$ cat src/rtl/fu_pkg.sv
// rtl/fu_pkg.sv - opcodes, FSM states and flag bundle shared by the function unit.
// FU_ROTATE_EN adds ROL/ROR to the set of multi-cycle shift opcodes.
package fu_pkg;

  localparam logic [4:0] FS_MOV     = 5'b00000;
  localparam logic [4:0] FS_MOV_ALT = 5'b00111;
  localparam logic [4:0] FS_ADD     = 5'b00010;
  localparam logic [4:0] FS_ADC     = 5'b00011;
  localparam logic [4:0] FS_SUB     = 5'b00101;
  localparam logic [4:0] FS_AND     = 5'b01000;
  localparam logic [4:0] FS_OR      = 5'b01010;
  localparam logic [4:0] FS_XOR     = 5'b01100;
  localparam logic [4:0] FS_NOT     = 5'b01110;
  localparam logic [4:0] FS_SLL     = 5'b10000;
  localparam logic [4:0] FS_SRL     = 5'b10001;
  localparam logic [4:0] FS_SRA     = 5'b10010;
  localparam logic [4:0] FS_ROL     = 5'b10011;
  localparam logic [4:0] FS_ROR     = 5'b10100;

  typedef enum logic {
    ST_IDLE  = 1'b0,
    ST_SHIFT = 1'b1
  } fu_state_e;

  typedef struct packed {
    logic z;
    logic c;
    logic n;
    logic v;
  } fu_flags_t;

  function automatic logic is_shift_fs(input logic [4:0] fs);
    logic hit;
    hit = (fs == FS_SLL) || (fs == FS_SRL) || (fs == FS_SRA);
`ifdef FU_ROTATE_EN
    hit = hit || (fs == FS_ROL) || (fs == FS_ROR);
`endif
    return hit;
  endfunction

endpackage

$ cat src/rtl/fu_shift_step.sv
// rtl/fu_shift_step.sv - one-bit shift/rotate of the working word; FU_ROTATE_EN enables ROL/ROR.
module fu_shift_step
  import fu_pkg::*;
#(
  parameter int WIDTH = 32
) (
  input  logic [WIDTH-1:0] word,
  input  logic [4:0]       fs,
  output logic [WIDTH-1:0] next_word,
  output logic             out_bit
);

  always_comb begin
    next_word = word;
    out_bit   = 1'b0;
    case (fs)
      FS_SLL: begin
        next_word = {word[WIDTH-2:0], 1'b0};
        out_bit   = word[WIDTH-1];
      end
      FS_SRL: begin
        next_word = {1'b0, word[WIDTH-1:1]};
        out_bit   = word[0];
      end
      FS_SRA: begin
        next_word = {word[WIDTH-1], word[WIDTH-1:1]};
        out_bit   = word[0];
      end
`ifdef FU_ROTATE_EN
      FS_ROL: begin
        next_word = {word[WIDTH-2:0], word[WIDTH-1]};
        out_bit   = word[WIDTH-1];
      end
      FS_ROR: begin
        next_word = {word[0], word[WIDTH-1:1]};
        out_bit   = word[0];
      end
`endif
      default: begin
        next_word = word;
        out_bit   = 1'b0;
      end
    endcase
  end

endmodule

$ cat src/rtl/pipe_function_unit.sv
// rtl/pipe_function_unit.sv - handshaked ALU with one-deep result register and iterative shifter.
// FU_ROTATE_EN adds multi-cycle ROL/ROR; otherwise those opcodes report ILLEGAL.
module pipe_function_unit
  import fu_pkg::*;
#(
  parameter int WIDTH = 32,
  parameter int SH_W  = 5
) (
  input  logic             CLK,
  input  logic             RESET_N,
  input  logic             IN_VALID,
  output logic             IN_READY,
  input  logic [WIDTH-1:0] A,
  input  logic [WIDTH-1:0] B,
  input  logic [SH_W-1:0]  SH,
  input  logic [4:0]       FS,
  output logic             OUT_VALID,
  input  logic             OUT_READY,
  output logic [WIDTH-1:0] F,
  output logic             Z_OUT,
  output logic             C_OUT,
  output logic             N_OUT,
  output logic             V_OUT,
  output logic             ILLEGAL
);

  fu_state_e        state;
  logic [WIDTH-1:0] work;
  logic [SH_W-1:0]  cnt;
  logic [4:0]       fs_reg;
  logic             carry_reg;

  logic             out_valid;
  logic [WIDTH-1:0] out_f;
  fu_flags_t        out_flags;
  logic             out_illegal;

  logic             out_free;
  logic             in_ready;
  logic             accept;
  logic             multi;

  logic [WIDTH-1:0] acc_next;
  logic             acc_out;
  logic [WIDTH-1:0] run_next;
  logic             run_out;

  logic [WIDTH:0]   sum;
  logic [WIDTH-1:0] res_f;
  logic             res_c;
  logic             res_v;
  logic             res_ill;
  logic             res_arith;
  fu_flags_t        res_flags;
  fu_flags_t        fin_flags;

  assign out_free = !out_valid || OUT_READY;
  assign in_ready = (state == ST_IDLE) && out_free;
  assign accept   = IN_VALID && in_ready;
  assign multi    = is_shift_fs(FS) && (SH > SH_W'(1));

  // First step is taken from A at acceptance, later steps from the working register.
  fu_shift_step #(.WIDTH(WIDTH)) u_step_in (
    .word      (A),
    .fs        (FS),
    .next_word (acc_next),
    .out_bit   (acc_out)
  );

  fu_shift_step #(.WIDTH(WIDTH)) u_step_run (
    .word      (work),
    .fs        (fs_reg),
    .next_word (run_next),
    .out_bit   (run_out)
  );

  always_comb begin
    sum       = '0;
    res_f     = '0;
    res_c     = 1'b0;
    res_v     = 1'b0;
    res_ill   = 1'b0;
    res_arith = 1'b0;
    if (is_shift_fs(FS)) begin
      if (SH != '0) begin
        res_f = acc_next;
        res_c = acc_out;
      end else begin
        res_f = A;
      end
    end else begin
      case (FS)
        FS_MOV, FS_MOV_ALT: res_f = A;
        FS_ADD, FS_ADC: begin
          sum = {1'b0, A} + {1'b0, B} + {{WIDTH{1'b0}}, (FS == FS_ADC) && carry_reg};
          res_f     = sum[WIDTH-1:0];
          res_c     = sum[WIDTH];
          res_v     = (A[WIDTH-1] == B[WIDTH-1]) && (sum[WIDTH-1] != A[WIDTH-1]);
          res_arith = 1'b1;
        end
        FS_SUB: begin
          // Carry out of A + ~B + 1 is the inverted borrow.
          sum       = {1'b0, A} + {1'b0, ~B} + {{WIDTH{1'b0}}, 1'b1};
          res_f     = sum[WIDTH-1:0];
          res_c     = sum[WIDTH];
          res_v     = (A[WIDTH-1] != B[WIDTH-1]) && (sum[WIDTH-1] != A[WIDTH-1]);
          res_arith = 1'b1;
        end
        FS_AND:  res_f = A & B;
        FS_OR:   res_f = A | B;
        FS_XOR:  res_f = A ^ B;
        FS_NOT:  res_f = ~A;
        default: res_ill = 1'b1;
      endcase
    end
    res_flags = '{z: (res_f == '0), c: res_c, n: res_f[WIDTH-1], v: res_v};
    fin_flags = '{z: (run_next == '0), c: run_out, n: run_next[WIDTH-1], v: 1'b0};
  end

  always_ff @(posedge CLK or negedge RESET_N) begin
    if (!RESET_N) begin
      state       <= ST_IDLE;
      work        <= '0;
      cnt         <= '0;
      fs_reg      <= '0;
      carry_reg   <= 1'b0;
      out_valid   <= 1'b0;
      out_f       <= '0;
      out_flags   <= '0;
      out_illegal <= 1'b0;
    end else begin
      if (out_valid && OUT_READY) begin
        out_valid <= 1'b0;
      end
      case (state)
        ST_IDLE: begin
          if (accept) begin
            if (multi) begin
              work   <= acc_next;
              cnt    <= SH - SH_W'(1);
              fs_reg <= FS;
              state  <= ST_SHIFT;
            end else begin
              out_valid   <= 1'b1;
              out_f       <= res_f;
              out_flags   <= res_flags;
              out_illegal <= res_ill;
              if (res_arith) begin
                carry_reg <= res_c;
              end
            end
          end
        end
        ST_SHIFT: begin
          // The last step waits here until the result register can take it.
          if (cnt == SH_W'(1)) begin
            if (out_free) begin
              out_valid   <= 1'b1;
              out_f       <= run_next;
              out_flags   <= fin_flags;
              out_illegal <= 1'b0;
              state       <= ST_IDLE;
            end
          end else begin
            work <= run_next;
            cnt  <= cnt - SH_W'(1);
          end
        end
        default: state <= ST_IDLE;
      endcase
    end
  end

  assign IN_READY  = in_ready;
  assign OUT_VALID = out_valid;
  assign F         = out_f;
  assign Z_OUT     = out_flags.z;
  assign C_OUT     = out_flags.c;
  assign N_OUT     = out_flags.n;
  assign V_OUT     = out_flags.v;
  assign ILLEGAL   = out_illegal;

endmodule
$ cat config.mk
export PLATFORM = asap7
export DESIGN_NAME = pipe_function_unit
export DESIGN_NICKNAME = d
export VERILOG_FILES = /design/src/rtl/fu_pkg.sv /design/src/rtl/fu_shift_step.sv /design/src/rtl/pipe_function_unit.sv
export SDC_FILE = /design/constraint.sdc
export NUM_CORES = 1
export LEC_CHECK = 0
export ABC_AREA = 1
export BUFFER_PORTS_ARGS = -buffer_cell BUFx3_ASAP7_75t_R
export CAP_MARGIN = 40
export CORE_ASPECT_RATIO = 0.6
export CORE_MARGIN = 2
export CORE_UTILIZATION = 63
export CORNER = WC
export CTS_CLUSTER_SIZE = 28
export DETAILED_ROUTE_END_ITERATION = 6
export MAX_ROUTING_LAYER = M5
export PLACE_DENSITY = 0.88
export RECOVER_POWER = 100
export SETUP_SLACK_MARGIN = 5.0
export SYNTH_ARGS = -nofsm -noshare
export SYNTH_HDL_FRONTEND = slang
export SYNTH_SLANG_ARGS = --single-unit
export TNS_END_PERCENT = 20
$ cat constraint.sdc
# times in ps, capacitances in fF
create_clock -name CLK -period 870 [get_ports CLK]
set_input_delay 43.5 -clock CLK [delete_from_list [all_inputs] [get_ports CLK]]
set_output_delay 43.5 -clock CLK [all_outputs]
set_load 0.5 [all_outputs]
# Word-level counts from Yosys, hierarchy flattened
# Cells that the tools add are included.
totals:
  register_bits: 82
  elab_cells: 126
  in_bits: 78
op_classes:
  n_eq_ne: 25
  reduce_logical: 25
  n_mux: 50
  n_addsub: 6
  order_cmp: 1
  bitwise: 7
ops:
  columns: ["op", "n"]
  rows:
  - ["$mux 32", 9]
  - ["$pmux 32 s7", 1]
  - ["$pmux 32 s3", 2]
  - ["$pmux 32 s2", 2]
  - ["$add 32x32->33", 2]
  - ["$logic_not 32->1", 2]
  - ["$not 32->32", 2]
  - ["$add 33x1->33", 1]
  - ["$add 33x1->33 const B", 1]
  - ["$and 32x32->32", 1]
  - ["$or 32x32->32", 1]
  - ["$xor 32x32->32", 1]
  - ["$eq 5x5->1 const B", 6]
  - ["$eq 5x4->1 const B", 4]
  - ["$mux 1", 20]
  - ["$mux 4", 4]
  - ["$mux 5", 3]
  - ["$pmux 1 s2", 7]
  - ["$eq 5x2->1 const B", 2]
  - ["$eq 5x3->1 const B", 2]
  - ["$pmux 5 s2", 1]
  - ["$sub 5x1->5 const B", 2]
  - ["$reduce_or 9->1", 1]
  - ["$ne 2x2->1 const B", 4]
  - ["16 further kinds", 33]

# Depth between registers and ports, before layout
# Gate-level depths: netlist of the first run.
depth:
  ltp_word: 10
  depth_mapped: 22
  depth_no_buf: 21

# Cells and area by module
# Synthesis of the first run repeated with hierarchy kept, for this count alone.
unflattened:
  hier_cells: 2110
  area_unflattened_um2: 235.511
modules_own_cells:
  columns: ["mod", "area_per_inst_um2", "instances", "cells_per_inst", "seq_area_each_um2"]
  rows:
  - ["pipe_function_unit", 190.488, 1, 1798, 30.705]
  - ["fu_shift_step", 22.512, 2, 156, 0.000]

# Worst setup path after synthesis of the first run
# No wires, ideal clock.
synth_timing:
  kind: "flip-flop to flip-flop"
  startpoint: "register carry_reg"
  endpoint: "register out_flags, in the netlist Z_OUT"
  period_less_slack_ps: 681.2
  t_arrival_ps: 644.7
  required_ps: 833.5
  setup_slack_ps: 188.8
  stages_incl_launch_ff: 21
  path_cell_list: "DFFASRHQNx1 -> NOR2x1 -> NAND3x1 -> OAI21x1 -> FAx1 -> INVx1 -> NAND2x2 -> OAI21x1 -> NAND2x1 -> NAND2x2 -> INVx2 -> OAI21x1 -> AOI21x1 -> OA21x2 -> XOR2x2 -> OAI21x1 -> NOR2x1 -> NAND2x1 -> NOR2x1 -> NAND2x1 -> AOI21x1"
synth_via:
  elab_chain_cells: 8
synth_rtl:
  columns: ["element", "line", "source"]
  rows:
  - ["start: declaration", "pipe_function_unit.sv:31", "logic carry_reg;"]
  - ["start signal: assignment", "pipe_function_unit.sv:149", "carry_reg <= res_c;"]
  - ["$logic_and 1x1->1", "pipe_function_unit.sv:95", "sum = {1'b0, A} + {1'b0, B} + {{WIDTH{1'b0}}, (FS == FS_ADC) && carry_reg};"]
  - ["$add 33x1->33", "pipe_function_unit.sv:95", null]
  - ["$pmux 32 s7", "pipe_function_unit.sv:92", "case (FS)"]
  - ["$mux 32", "pipe_function_unit.sv:84", "if (is_shift_fs(FS)) begin"]
  - ["$logic_not 32->1", "pipe_function_unit.sv:116", "res_flags = '{z: (res_f == '0), c: res_c, n: res_f[WIDTH-1], v: res_v};"]
  - ["$mux 4", "pipe_function_unit.sv:138", "if (multi) begin"]
  - ["$mux 4", "pipe_function_unit.sv:137", "if (accept) begin"]
  - ["$pmux 4 s2", "pipe_function_unit.sv:135", "case (state)"]
  - ["end signal: assignment", "pipe_function_unit.sv:146", "out_flags <= res_flags;"]
  - ["end signal: assignment", "pipe_function_unit.sv:160", "out_flags <= fin_flags;"]
  - ["end: declaration", "pipe_function_unit.sv:35", "fu_flags_t out_flags;"]
# Every way passes these cells. The select of a mux whose other input is x is not followed.
# A chain may end at the register's enable or synchronous reset.

# Final worst setup path of the first run
layout_timing:
  startpoint: "input port FS[4]"
  endpoint: "register work[27]"
layout_via:
  elab_chain_cells: 6
  word_cells_on_any_way: 12
layout_rtl:
  columns: ["element", "line", "source"]
  rows:
  - ["start: declaration", "pipe_function_unit.sv:16", "input logic [4:0] FS,"]
  - ["parallel branches: the longest is 6 deep, another holds $pmux 32 s3", null, null]
  - ["end signal: assignment", "pipe_function_unit.sv:139", "work <= acc_next;"]
  - ["end signal: assignment", "pipe_function_unit.sv:165", "work <= run_next;"]
  - ["end: declaration", "pipe_function_unit.sv:28", "logic [WIDTH-1:0] work;"]
# Several ways; the timed one is not identified. The select of a mux whose other input is x is not followed.

==> results of run 1 <==
-- metrics by stage --
step | power, uW | area (um2) | setup WS [ps]
after global placement | 648 | 214 | 144
after detailed placement | 656 | 214 | 126
final | 728 | 216 | 95.3
after floorplan | 575 | 209 | 189
after CTS | 723 | 216 | 122
after global routing | 752 | 216 | 83.2
-- layout make-up --
cell class,count,area (um2),share of cell area [%]
well taps,102,2.97,1.38
clock buffers,9,1.57,0.730
flip-flops and latches,81,30.7,14.2
multi-input cells,1436,151,70.2
repair buffers,141,11.5,5.33
inverters,285,13.4,6.19
clock inverters,7,0.671,0.311
tie cells,81,3.54,1.64
-- worst reg2reg max path: cells and delay by family, from the launching register on --
kind,cells,stage delay [ps]
simple gates,9,238
compound gates,7,226
flops,1,105
buf+inv,2,68
fa+ha+maj,1,49
xor+xnor,1,49
-- cell usage after synthesis (3+ instances only) --
library cell	count	area share, %
AND4x1	4	0.20
MAJx2	7	0.45
OA22x2	12	0.85
AOI211x1	13	1.1
INVx4	4	0.17
XOR2x2	21	1.6
AO221x1	34	2.4
OR4x1	3	0.15
AO22x1	24	1.5
BUFx2	60	2.1
XOR2x1	3	0.26
AOI21x1	142	8.1
BUFx6f	15	1.1
NOR2x2	11	0.78
AO32x1	18	1.0
AOI22x1	30	2.1
NOR3x1	11	0.86
OAI21x1	139	7.9
OAI22x1	5	0.35
BUFx4f	5	0.28
DFFASRHQNx1	81	15
NOR2x1	203	8.6
NAND3x1	24	1.9
INVx2	26	0.74
INVx1	247	5.3
AO21x1	225	9.6
NAND2x1	165	7.0
XNOR2x1	3	0.26
AND2x4	3	0.21
NAND2x2	16	1.1
OA21x2	72	3.6
OR3x1	16	0.68
INVx3	6	0.21
OR2x2	11	0.47
XNOR2x2	19	1.5
OA211x2	4	0.23
AND2x2	146	6.2
BUFx3	23	0.98
AND3x1	42	1.8
-- logic make-up after synthesis --
| kind of cell | Yosys count | share of synthesized area [%] |
|---|---|---|
| flops | 81 | 14.9 |
| compound gates | 720 | 38.9 |
| simple gates | 661 | 30.5 |
| buf+inv | 392 | 11.3 |
| other cells | 1 | 0.0213 |
| fa+ha+maj | 9 | 0.646 |
| xor+xnor | 46 | 3.63 |
-- power by group through the flow --
stage | combinational (uW) | sequential (uW) | clock, uW
2_1_floorplan | 412 | 162 | 0
5_1_grt | 515 | 167 | 70.0
3_5_place_dp | 489 | 167 | 0
3_3_place_gp | 482 | 166 | 0
6_report | 496 | 165 | 66.7
4_1_cts | 492 | 165 | 66.5
-- layer usage --
layer | track usage (%) | up-vias
M5 | 2.95 | 0
M2 | 33.2 | 9493
M6 | - | 0
M4 | 5.79 | 199
M3 | 26.9 | 1917
M1 | - | 6534
M7 | - | -
-- timing repair --
item	in CTS	in global routing
hold endpoints to repair	1	0
gates resized for setup	0	0
hold buffers	1	0
-- worst paths after layout --
check | endpoint | slack [ps] | cells after the start
worst max-delay path | work[27] | 95 | 10
worst min register to register | F[31] | 84 | 1
worst max register to register | Z_OUT | 101 | 20
max in group asynchronous | F[2] | 566 | 2
worst min-delay path | cnt[3] | 15 | 4
min in group asynchronous | F[31] | 35 | 1
==> metrics.cfg, run 1 <==
[logic_synthesis]
yosysSeqAreaShare_pct=14.9
syn_avg_cell_area_um2=0.108
ys_ff_latch=81
ys_warn_count=1
syn_inst=1910
synth_flop_cell=DFFASRHQNx1
async_flop_share_pct=100
synth.distinct_cells=52
synth_area_um2=206

[clocking]
cts_buffers=9
clkTransAtPathRegs_ps=28
cts_tree=built
cts.sinks=81
cts.path.max_buffers=2
cts_root_buffer=BUFx8
postCtsSetupRepairBufs=0
worstSkewPairLatency_ps=81
htreeDepth=3

[pwr]
vdd_drop_max_mv=2.04
p_int_uw=392
power_density_mw_per_mm2=3370
sw_frac_of_total_pct=45.9
netSwitchingPower_uw=334
p_comb_share_pct=68.1
seqPwrFrac_pct=22.7
p_leak_uw=2.30
pwr-share-clk_pct=9.2

[drt]
m3_length_mm=2.64
wl_mm=5.87
first_iter_violations=493
m4_length_mm=1.23
route.detailed.drc=0
drtAntennaViolNets=0
top_layer_used=M5
drt-m2-wl_mm=1.80
dr_total_vias=18143
dr.pass1.iters=4
vias_per_cell=8.47
wl_per_cell_um=2.74

[layout]
instances_no_fill=2142
areaGrowthSynthToFinish_pct=4.99
postLayoutCoreUtil_pct=67.5
nets=2115
final_cell_mix=INVx1 (247), AO21x1 (225), NOR2x1 (203)
fillers=1741
antenna_cells=0
drive_gt1_share_pct=25.5
final_common_cell=INVx1

[placement]
dp.cells=2125
port_buffers=116
dp_hpwl_mm=4.84
gp_congestion=0.746

[timing]
finalClockSkew_ps=5.54
tightestPinTransition_ps=458
hold_slack_ps=14.8
final_hold_viol_count=0
grt_setup_unrepaired=no
setup_viol=0
slew_headroom_pct=-43.0
max_freq_ghz=1.29
drv_slew=83
period_share_pct=89.0
finalSetupTns_ps=0
period_minus_slack_ps=775

[grt]
grt_pass1_wl_mm=8.82
grt_pass1_vias=16033
track_usage_pct=18.4
grt_remaining_overflow=0
grt_max_degree=50

[setup_path]
crit_type=in -> reg
cp_cell_sequence=BUFx2 -> INVx1 -> NOR3x1 -> NAND2x1 -> NOR2x1 -> AND2x2 -> NOR2x1 -> INVx1 -> BUFx2 -> AO21x1
cp-start-kind=primary input
critPathMaxStageDelay_ps=199
cpMaxStageDelayCell=INVx1
crit_family=buffers and inverters
r2r_start=carry_reg
arrival_ps=824
crit_path_start=FS[4]
worstPathRequired_ps=919
cp-end-kind=flip-flop
cp_num_buf_inv=4
path_max_fanout=32

[hold_path]
hold_start=SH[3]
worst_hold_path_type=in -> reg

[floorplan]
io_pins=117
dieHeight_um=18.0
num_rows=51
initial_utilization_pct=64.3
die_area_um2=491
core_um2=320
die_w_um=27.3

[outcome]
status=finished with violations
failed_checks=max-slew violations

[job]
drv_cap=0

No activity file was read; power rests on OpenSTA's default activity.
==> run 2, diff against run 1 <==
GPL_TIMING_DRIVEN = 0   (was not set)
==> run 2 against run 1 <==
Net effect: the flow now finishes without violations; flip-flop and latch count is the same; critical path type is now reg -> reg; critical endpoint is now Z_OUT; die area is the same; sequential power is essentially flat; largest power group unchanged.
==> metrics.cfg, run 2 (synthesized netlist as in run 1, its figures left out) <==
[outcome]
status=finished, final reports clean

[placement]
gp_congestion=0.806  ; +8.0%
port_buffers=83  ; -28%
dp_hpwl_mm=5.38  ; +11%

[clocking]
cts.sinks=81  ; unchanged
cts_resized=0  ; unchanged
cts_tree=built
worstSkewPairLatency_ps=80  ; about the same
cts_root_buffer=BUFx8
cts.path.max_buffers=2  ; unchanged
clkTransAtPathRegs_ps=25  ; -3 ps
htreeDepth=3  ; unchanged
cts_buffers=9  ; unchanged
postCtsSetupRepairBufs=0  ; unchanged
ctsHoldBuffers=2  ; +1

[drt]
dr_total_vias=18891  ; +4.1%
wl_mm=6.35  ; +8.3%
dr.pass1.iters=4  ; unchanged
first_iter_violations=623  ; +26%
route.detailed.drc=0  ; unchanged
vias_per_cell=8.61  ; +1.7%
drtAntennaViolNets=0  ; unchanged
wl_per_cell_um=2.90  ; +5.7%

[pwr]
p_int_uw=407  ; +3.8%
seqPwrFrac_pct=21.9  ; -0.8 points
vdd_drop_max_mv=2.32  ; +14%
pwr-share-clk_pct=9.4  ; +0.2 points
p_comb_share_pct=68.7  ; +0.6 points
power_density_mw_per_mm2=3430  ; +1.7%
p_leak_uw=2.43  ; +5.5%
netSwitchingPower_uw=349  ; +4.6%
sw_frac_of_total_pct=46.1  ; +0.19 points

[setup_path]
cp-start-kind=flip-flop
cpMaxStageDelayCell=DFFASRHQNx1
crit_type=reg -> reg
cp-end-kind=flip-flop
r2r_start=carry_reg
path_max_fanout=4  ; -88%
critPathMaxStageDelay_ps=118  ; -81 ps
worstPathRequired_ps=921  ; +2 ps
r2r-end=Z_OUT
crit_family=simple AND/OR/NAND/NOR gates
ff2ff_path_depth=21  ; +5.0%
cp_cell_sequence=NOR2x1 -> NAND3x1 -> OAI21x1 -> FAx1 -> INVx1 -> NAND2x2 -> OAI21x1 -> NAND2x1 -> NAND2x2 -> INVx1 -> OAI21x1 -> AND2x2 -> OAI21x1 -> NAND2x1 -> NOR2x1 -> NAND2x1 -> NOR2x1 -> NAND3x1 -> NOR2x1 -> NAND2x1 -> AOI21x1
reg2reg_slack_ps=73  ; -28 ps
arrival_ps=848  ; +24 ps
cp_num_buf_inv=2  ; -2

[job]
drv_cap=0  ; unchanged

[grt]
grt_pass1_wl_mm=9.26  ; +5.0%
grt_remaining_overflow=0  ; unchanged
grt_pass1_vias=16352  ; +2.0%
grt_max_degree=38  ; -24%
track_usage_pct=19.6  ; +1.3 points

[layout]
final_cell_mix=INVx1 (249), AO21x1 (225), NOR2x1 (204)
antenna_cells=0  ; unchanged
nets=2168  ; +2.5%
drive_gt1_share_pct=27.2  ; +1.7 points
final_common_cell=INVx1
areaGrowthSynthToFinish_pct=7.58
fillers=1727  ; -0.80%

[hold_path]
hold_path_depth=3  ; -1
hold_start=SH[0]
min_to=cnt[0]
worst_hold_path_type=in -> reg

[floorplan]
io_pins=117  ; unchanged
die_area_um2=491  ; unchanged
num_rows=51  ; unchanged
initial_utilization_pct=64.3  ; unchanged
core_um2=320  ; unchanged
dieHeight_um=18.0  ; unchanged
die_w_um=27.3  ; unchanged

[timing]
max_freq_ghz=1.26  ; -2.8%
finalClockSkew_ps=4.34  ; -1.20 ps
drv_slew=0  ; -100%
setup_viol=0  ; unchanged
slew_headroom_pct=14.3  ; +57 points
period_share_pct=91.6  ; +2.5 points
finalSetupTns_ps=0  ; unchanged
period_minus_slack_ps=797  ; +21.9 ps
final_hold_viol_count=0  ; unchanged
grt_setup_unrepaired=no
tightestPinTransition_ps=274  ; -183 ps
hold_slack_ps=1.62  ; -13.2 ps

## run 2: worst max path at each step
| stage | cells past startpoint | slack, ps | to | startpoint |
|---|---|---|---|---|
| 2_1_floorplan | 20 | 189 | Z_OUT | carry_reg |
| 3_3_place_gp | 20 | 107 | Z_OUT | carry_reg |
| 3_5_place_dp | 20 | 101 | Z_OUT | carry_reg |
| 4_1_cts | 20 | 100 | Z_OUT | carry_reg |
| 5_1_grt | 21 | 49 | Z_OUT | carry_reg |
| 6_report | 21 | 73 | Z_OUT | carry_reg |
## run 2: power by group through the flow
stage	clock network (uW)	logic, uW	registers (uW)
after global routing	73.3	535	168
final	71.4	521	166
after detailed placement	0	515	167
after floorplan	0	412	162
after CTS	70.4	517	165
after global placement	0	506	166
## run 2: layer usage
metal	GRT usage (%)	vias to the layer above	routed length, um
M1	-	6640	-
M2	35.3	9752	1920
M3	27.3	2241	2700
M4	8.80	258	1530
M5	2.71	0	206
M6	-	0	0
M7	-	-	0
## run 2: through the flow
step	utilization, %	instances	power, uW	worst slack (ps)	cell area, um2
finish	69.1	2194	758	73.4	221
global route	69.1	2194	776	48.8	221
CTS	69.6	2194	753	100	222
detailed placement	68.8	2177	682	101	220
global placement	68.6	2175	673	107	219
floorplan	-	1990	575	189	209
## run 2: worst reg2reg max path: stages (launching register included)
cell,delay (ps)
DFFASRHQNx1,118
NOR2x1,48
NAND3x1,46
OAI21x1,39
FAx1,57
INVx1,47
NAND2x2,34
OAI21x1,29
NAND2x1,34
NAND2x2,22
INVx1,26
OAI21x1,33
AND2x2,41
OAI21x1,20
NAND2x1,28
NOR2x1,23
NAND2x1,18
NOR2x1,27
NAND3x1,22
NOR2x1,22
NAND2x1,18
AOI21x1,18
## run 2: final cells by class
class | count | area, um2 | area share [%]
inverters | 285 | 13.3 | 6.03
clock inverters | 1 | 0.0875 | 0.0396
repair buffers | 87 | 7.00 | 3.17
clock buffers | 14 | 2.30 | 1.04
multi-input cells | 1436 | 151 | 68.5
plain buffers | 107 | 9.75 | 4.41
tie cells | 81 | 3.54 | 1.60
flip-flops and latches | 81 | 30.7 | 13.9
well taps | 102 | 2.97 | 1.35
==> run 3, diff against run 2 <==
PLACE_DENSITY = 0.85   (was 0.88)
==> run 3 against run 2 <==
Net effect: flip-flop and latch count unchanged; power down 0.23%; cell count about the same; non-clock buffer count unchanged; sequential share of layout area about the same; largest power group unchanged; clock skew up 1.1 ps; largest cell class unchanged; worst setup slack worse by 3.2 ps; clock power about the same.
==> metrics.cfg, run 3 (synthesized netlist as in run 1, its figures left out) <==
[outcome]
status=finished, final reports clean

[placement]
gp_congestion=0.802  ; -0.46%
port_buffers=83  ; unchanged
dp.cells=2177  ; unchanged
dp_hpwl_mm=5.37  ; -0.18%
placed_area_um2=220  ; unchanged

[clocking]
cts_tree=built
worstSkewPairLatency_ps=83  ; +3 ps
cts.sinks=81  ; unchanged
cts_resized=0  ; unchanged
cts_root_buffer=BUFx8
clkTransAtPathRegs_ps=26  ; about the same
postCtsSetupRepairBufs=0  ; unchanged
cts_buffers=9  ; unchanged
cts.path.max_buffers=2  ; unchanged
htreeDepth=3  ; unchanged

[floorplan]
io_pins=117  ; unchanged
core_um2=320  ; unchanged
initial_utilization_pct=64.3  ; unchanged
die_w_um=27.3  ; unchanged
dieHeight_um=18.0  ; unchanged
num_rows=51  ; unchanged
die_area_um2=491  ; unchanged

[hold_path]
worst_hold_path_type=in -> reg

[drt]
wl_mm=6.34  ; -0.17%
dr.pass1.iters=4  ; unchanged
first_iter_violations=614  ; -1.4%
wl_per_cell_um=2.89  ; -0.22%
route.detailed.drc=0  ; unchanged
dr_total_vias=18597  ; -1.6%
vias_per_cell=8.47  ; -1.6%
drtAntennaViolNets=0  ; unchanged

[job]
drv_cap=0  ; unchanged

[layout]
fillers=1813  ; +5.0%
drive_gt1_share_pct=27.3  ; +0.035 points
final_cell_mix=INVx1 (249), AO21x1 (225), NOR2x1 (204)
areaGrowthSynthToFinish_pct=7.58  ; about the same
antenna_cells=0  ; unchanged
final_cell_area_um2=221  ; about the same
postLayoutCoreUtil_pct=69.1  ; about the same
final_common_cell=INVx1
nets=2168  ; unchanged
instances_no_fill=2195  ; +0.046%

[setup_path]
cp_num_buf_inv=2  ; unchanged
worstPathRequired_ps=924  ; +2 ps
path_max_fanout=4  ; unchanged
crit_type=reg -> reg
cpMaxStageDelayCell=DFFASRHQNx1
critPathMaxStageDelay_ps=111  ; -6 ps
arrival_ps=854  ; +6 ps
crit_family=simple AND/OR/NAND/NOR gates
cp-start-kind=flip-flop
cp_cell_sequence=NOR2x1 -> NAND3x1 -> OAI21x1 -> FAx1 -> INVx1 -> NAND2x2 -> OAI21x1 -> NAND2x1 -> NAND2x2 -> INVx1 -> OAI21x1 -> AND2x2 -> OAI21x1 -> NAND2x1 -> NOR2x1 -> NAND2x1 -> NOR2x1 -> NAND3x1 -> NOR2x1 -> NAND2x1 -> AOI21x1
cp-end-kind=flip-flop

[timing]
max_freq_ghz=1.25  ; -0.41%
setup_viol=0  ; unchanged
slew_headroom_pct=13.2  ; -1.1 points
tightestPinTransition_ps=278  ; +3.43 ps
grt_setup_unrepaired=no
drv_slew=0  ; unchanged
finalClockSkew_ps=5.40  ; +1.06 ps
finalSetupTns_ps=0  ; unchanged
period_share_pct=91.9  ; +0.37 points
period_minus_slack_ps=800  ; +3.25 ps
final_hold_viol_count=0  ; unchanged

[grt]
grt_remaining_overflow=0  ; unchanged
grt_pass1_vias=16238  ; -0.70%
grt_pass1_wl_mm=9.29  ; +0.29%
track_usage_pct=19.7  ; +0.085 points
grt_max_degree=40  ; +5.3%

[pwr]
p_leak_uw=2.43  ; about the same
power_density_mw_per_mm2=3420  ; -0.24%
vdd_drop_max_mv=2.00  ; -14%

-- run 3: area by class of cell --
class	instances	area, um2	share of cell area (%)
Multi-Input combinational cell	1436	151	68.5
Tie cell	81	3.54	1.60
Buffer	107	9.75	4.41
Sequential cell	81	30.7	13.9
Timing Repair Buffer	87	7.00	3.17
Tap cell	102	2.97	1.35
Inverter	285	13.3	6.03
Clock buffer	11	1.95	0.884
Clock inverter	5	0.452	0.204
-- run 3: path summary, 6_finish.rpt --
kind | startpoint | endpoint | slack [ps] | cells after the start
setup / recovery | carry_reg | Z_OUT | 70 | 21
hold / removal | SH[0] | cnt[0] | 1 | 3
setup reg to reg | carry_reg | Z_OUT | 70 | 21
hold reg to reg | work[2] | work[2] | 83 | 1
max in group asynchronous | RESET_N | F[3] | 572 | 4
min in group asynchronous | RESET_N | F[30] | 14 | 3
-- run 3: power breakdown --
group | internal (uW) | switching, uW | leakage, uW
sequential | 143 | 22.3 | 0.185
combinational | 224 | 294 | 2.20
clock | 36.7 | 34.4 | 0.0447
total | 403 | 351 | 2.43
-- run 3: routing by layer --
| metal | wire (um) | global-route usage (%) |
|---|---|---|
| M5 | 158 | 2.21 |
| M4 | 1550 | 7.80 |
| M7 | 0 | - |
| M3 | 2710 | 27.7 |
| M2 | 1930 | 36.4 |
| M6 | 0 | - |
-- run 3: what timing repair did --
action / CTS / global route
setup endpoints to repair: 0 / 0
hold buffers: 2 / 0
hold endpoints to repair: 9 / 0
-- run 3: per-stage QoR --
stage | setup slack (ps) | hold WS (ps) | total power, uW
2_1_floorplan | 189 | 15.3 | 575
3_3_place_gp | 108 | 82.7 | 674
3_5_place_dp | 99.3 | 51.0 | 682
4_1_cts | 97.9 | 0.0973 | 753
5_1_grt | 58.3 | 0.355 | 776
6_report | 70.1 | 1.13 | 757
-- run 3: tightest hold or removal path, stage by stage --
cell and delay, ps:
BUFx3 20, AO21x1 30, OAI21x1 13
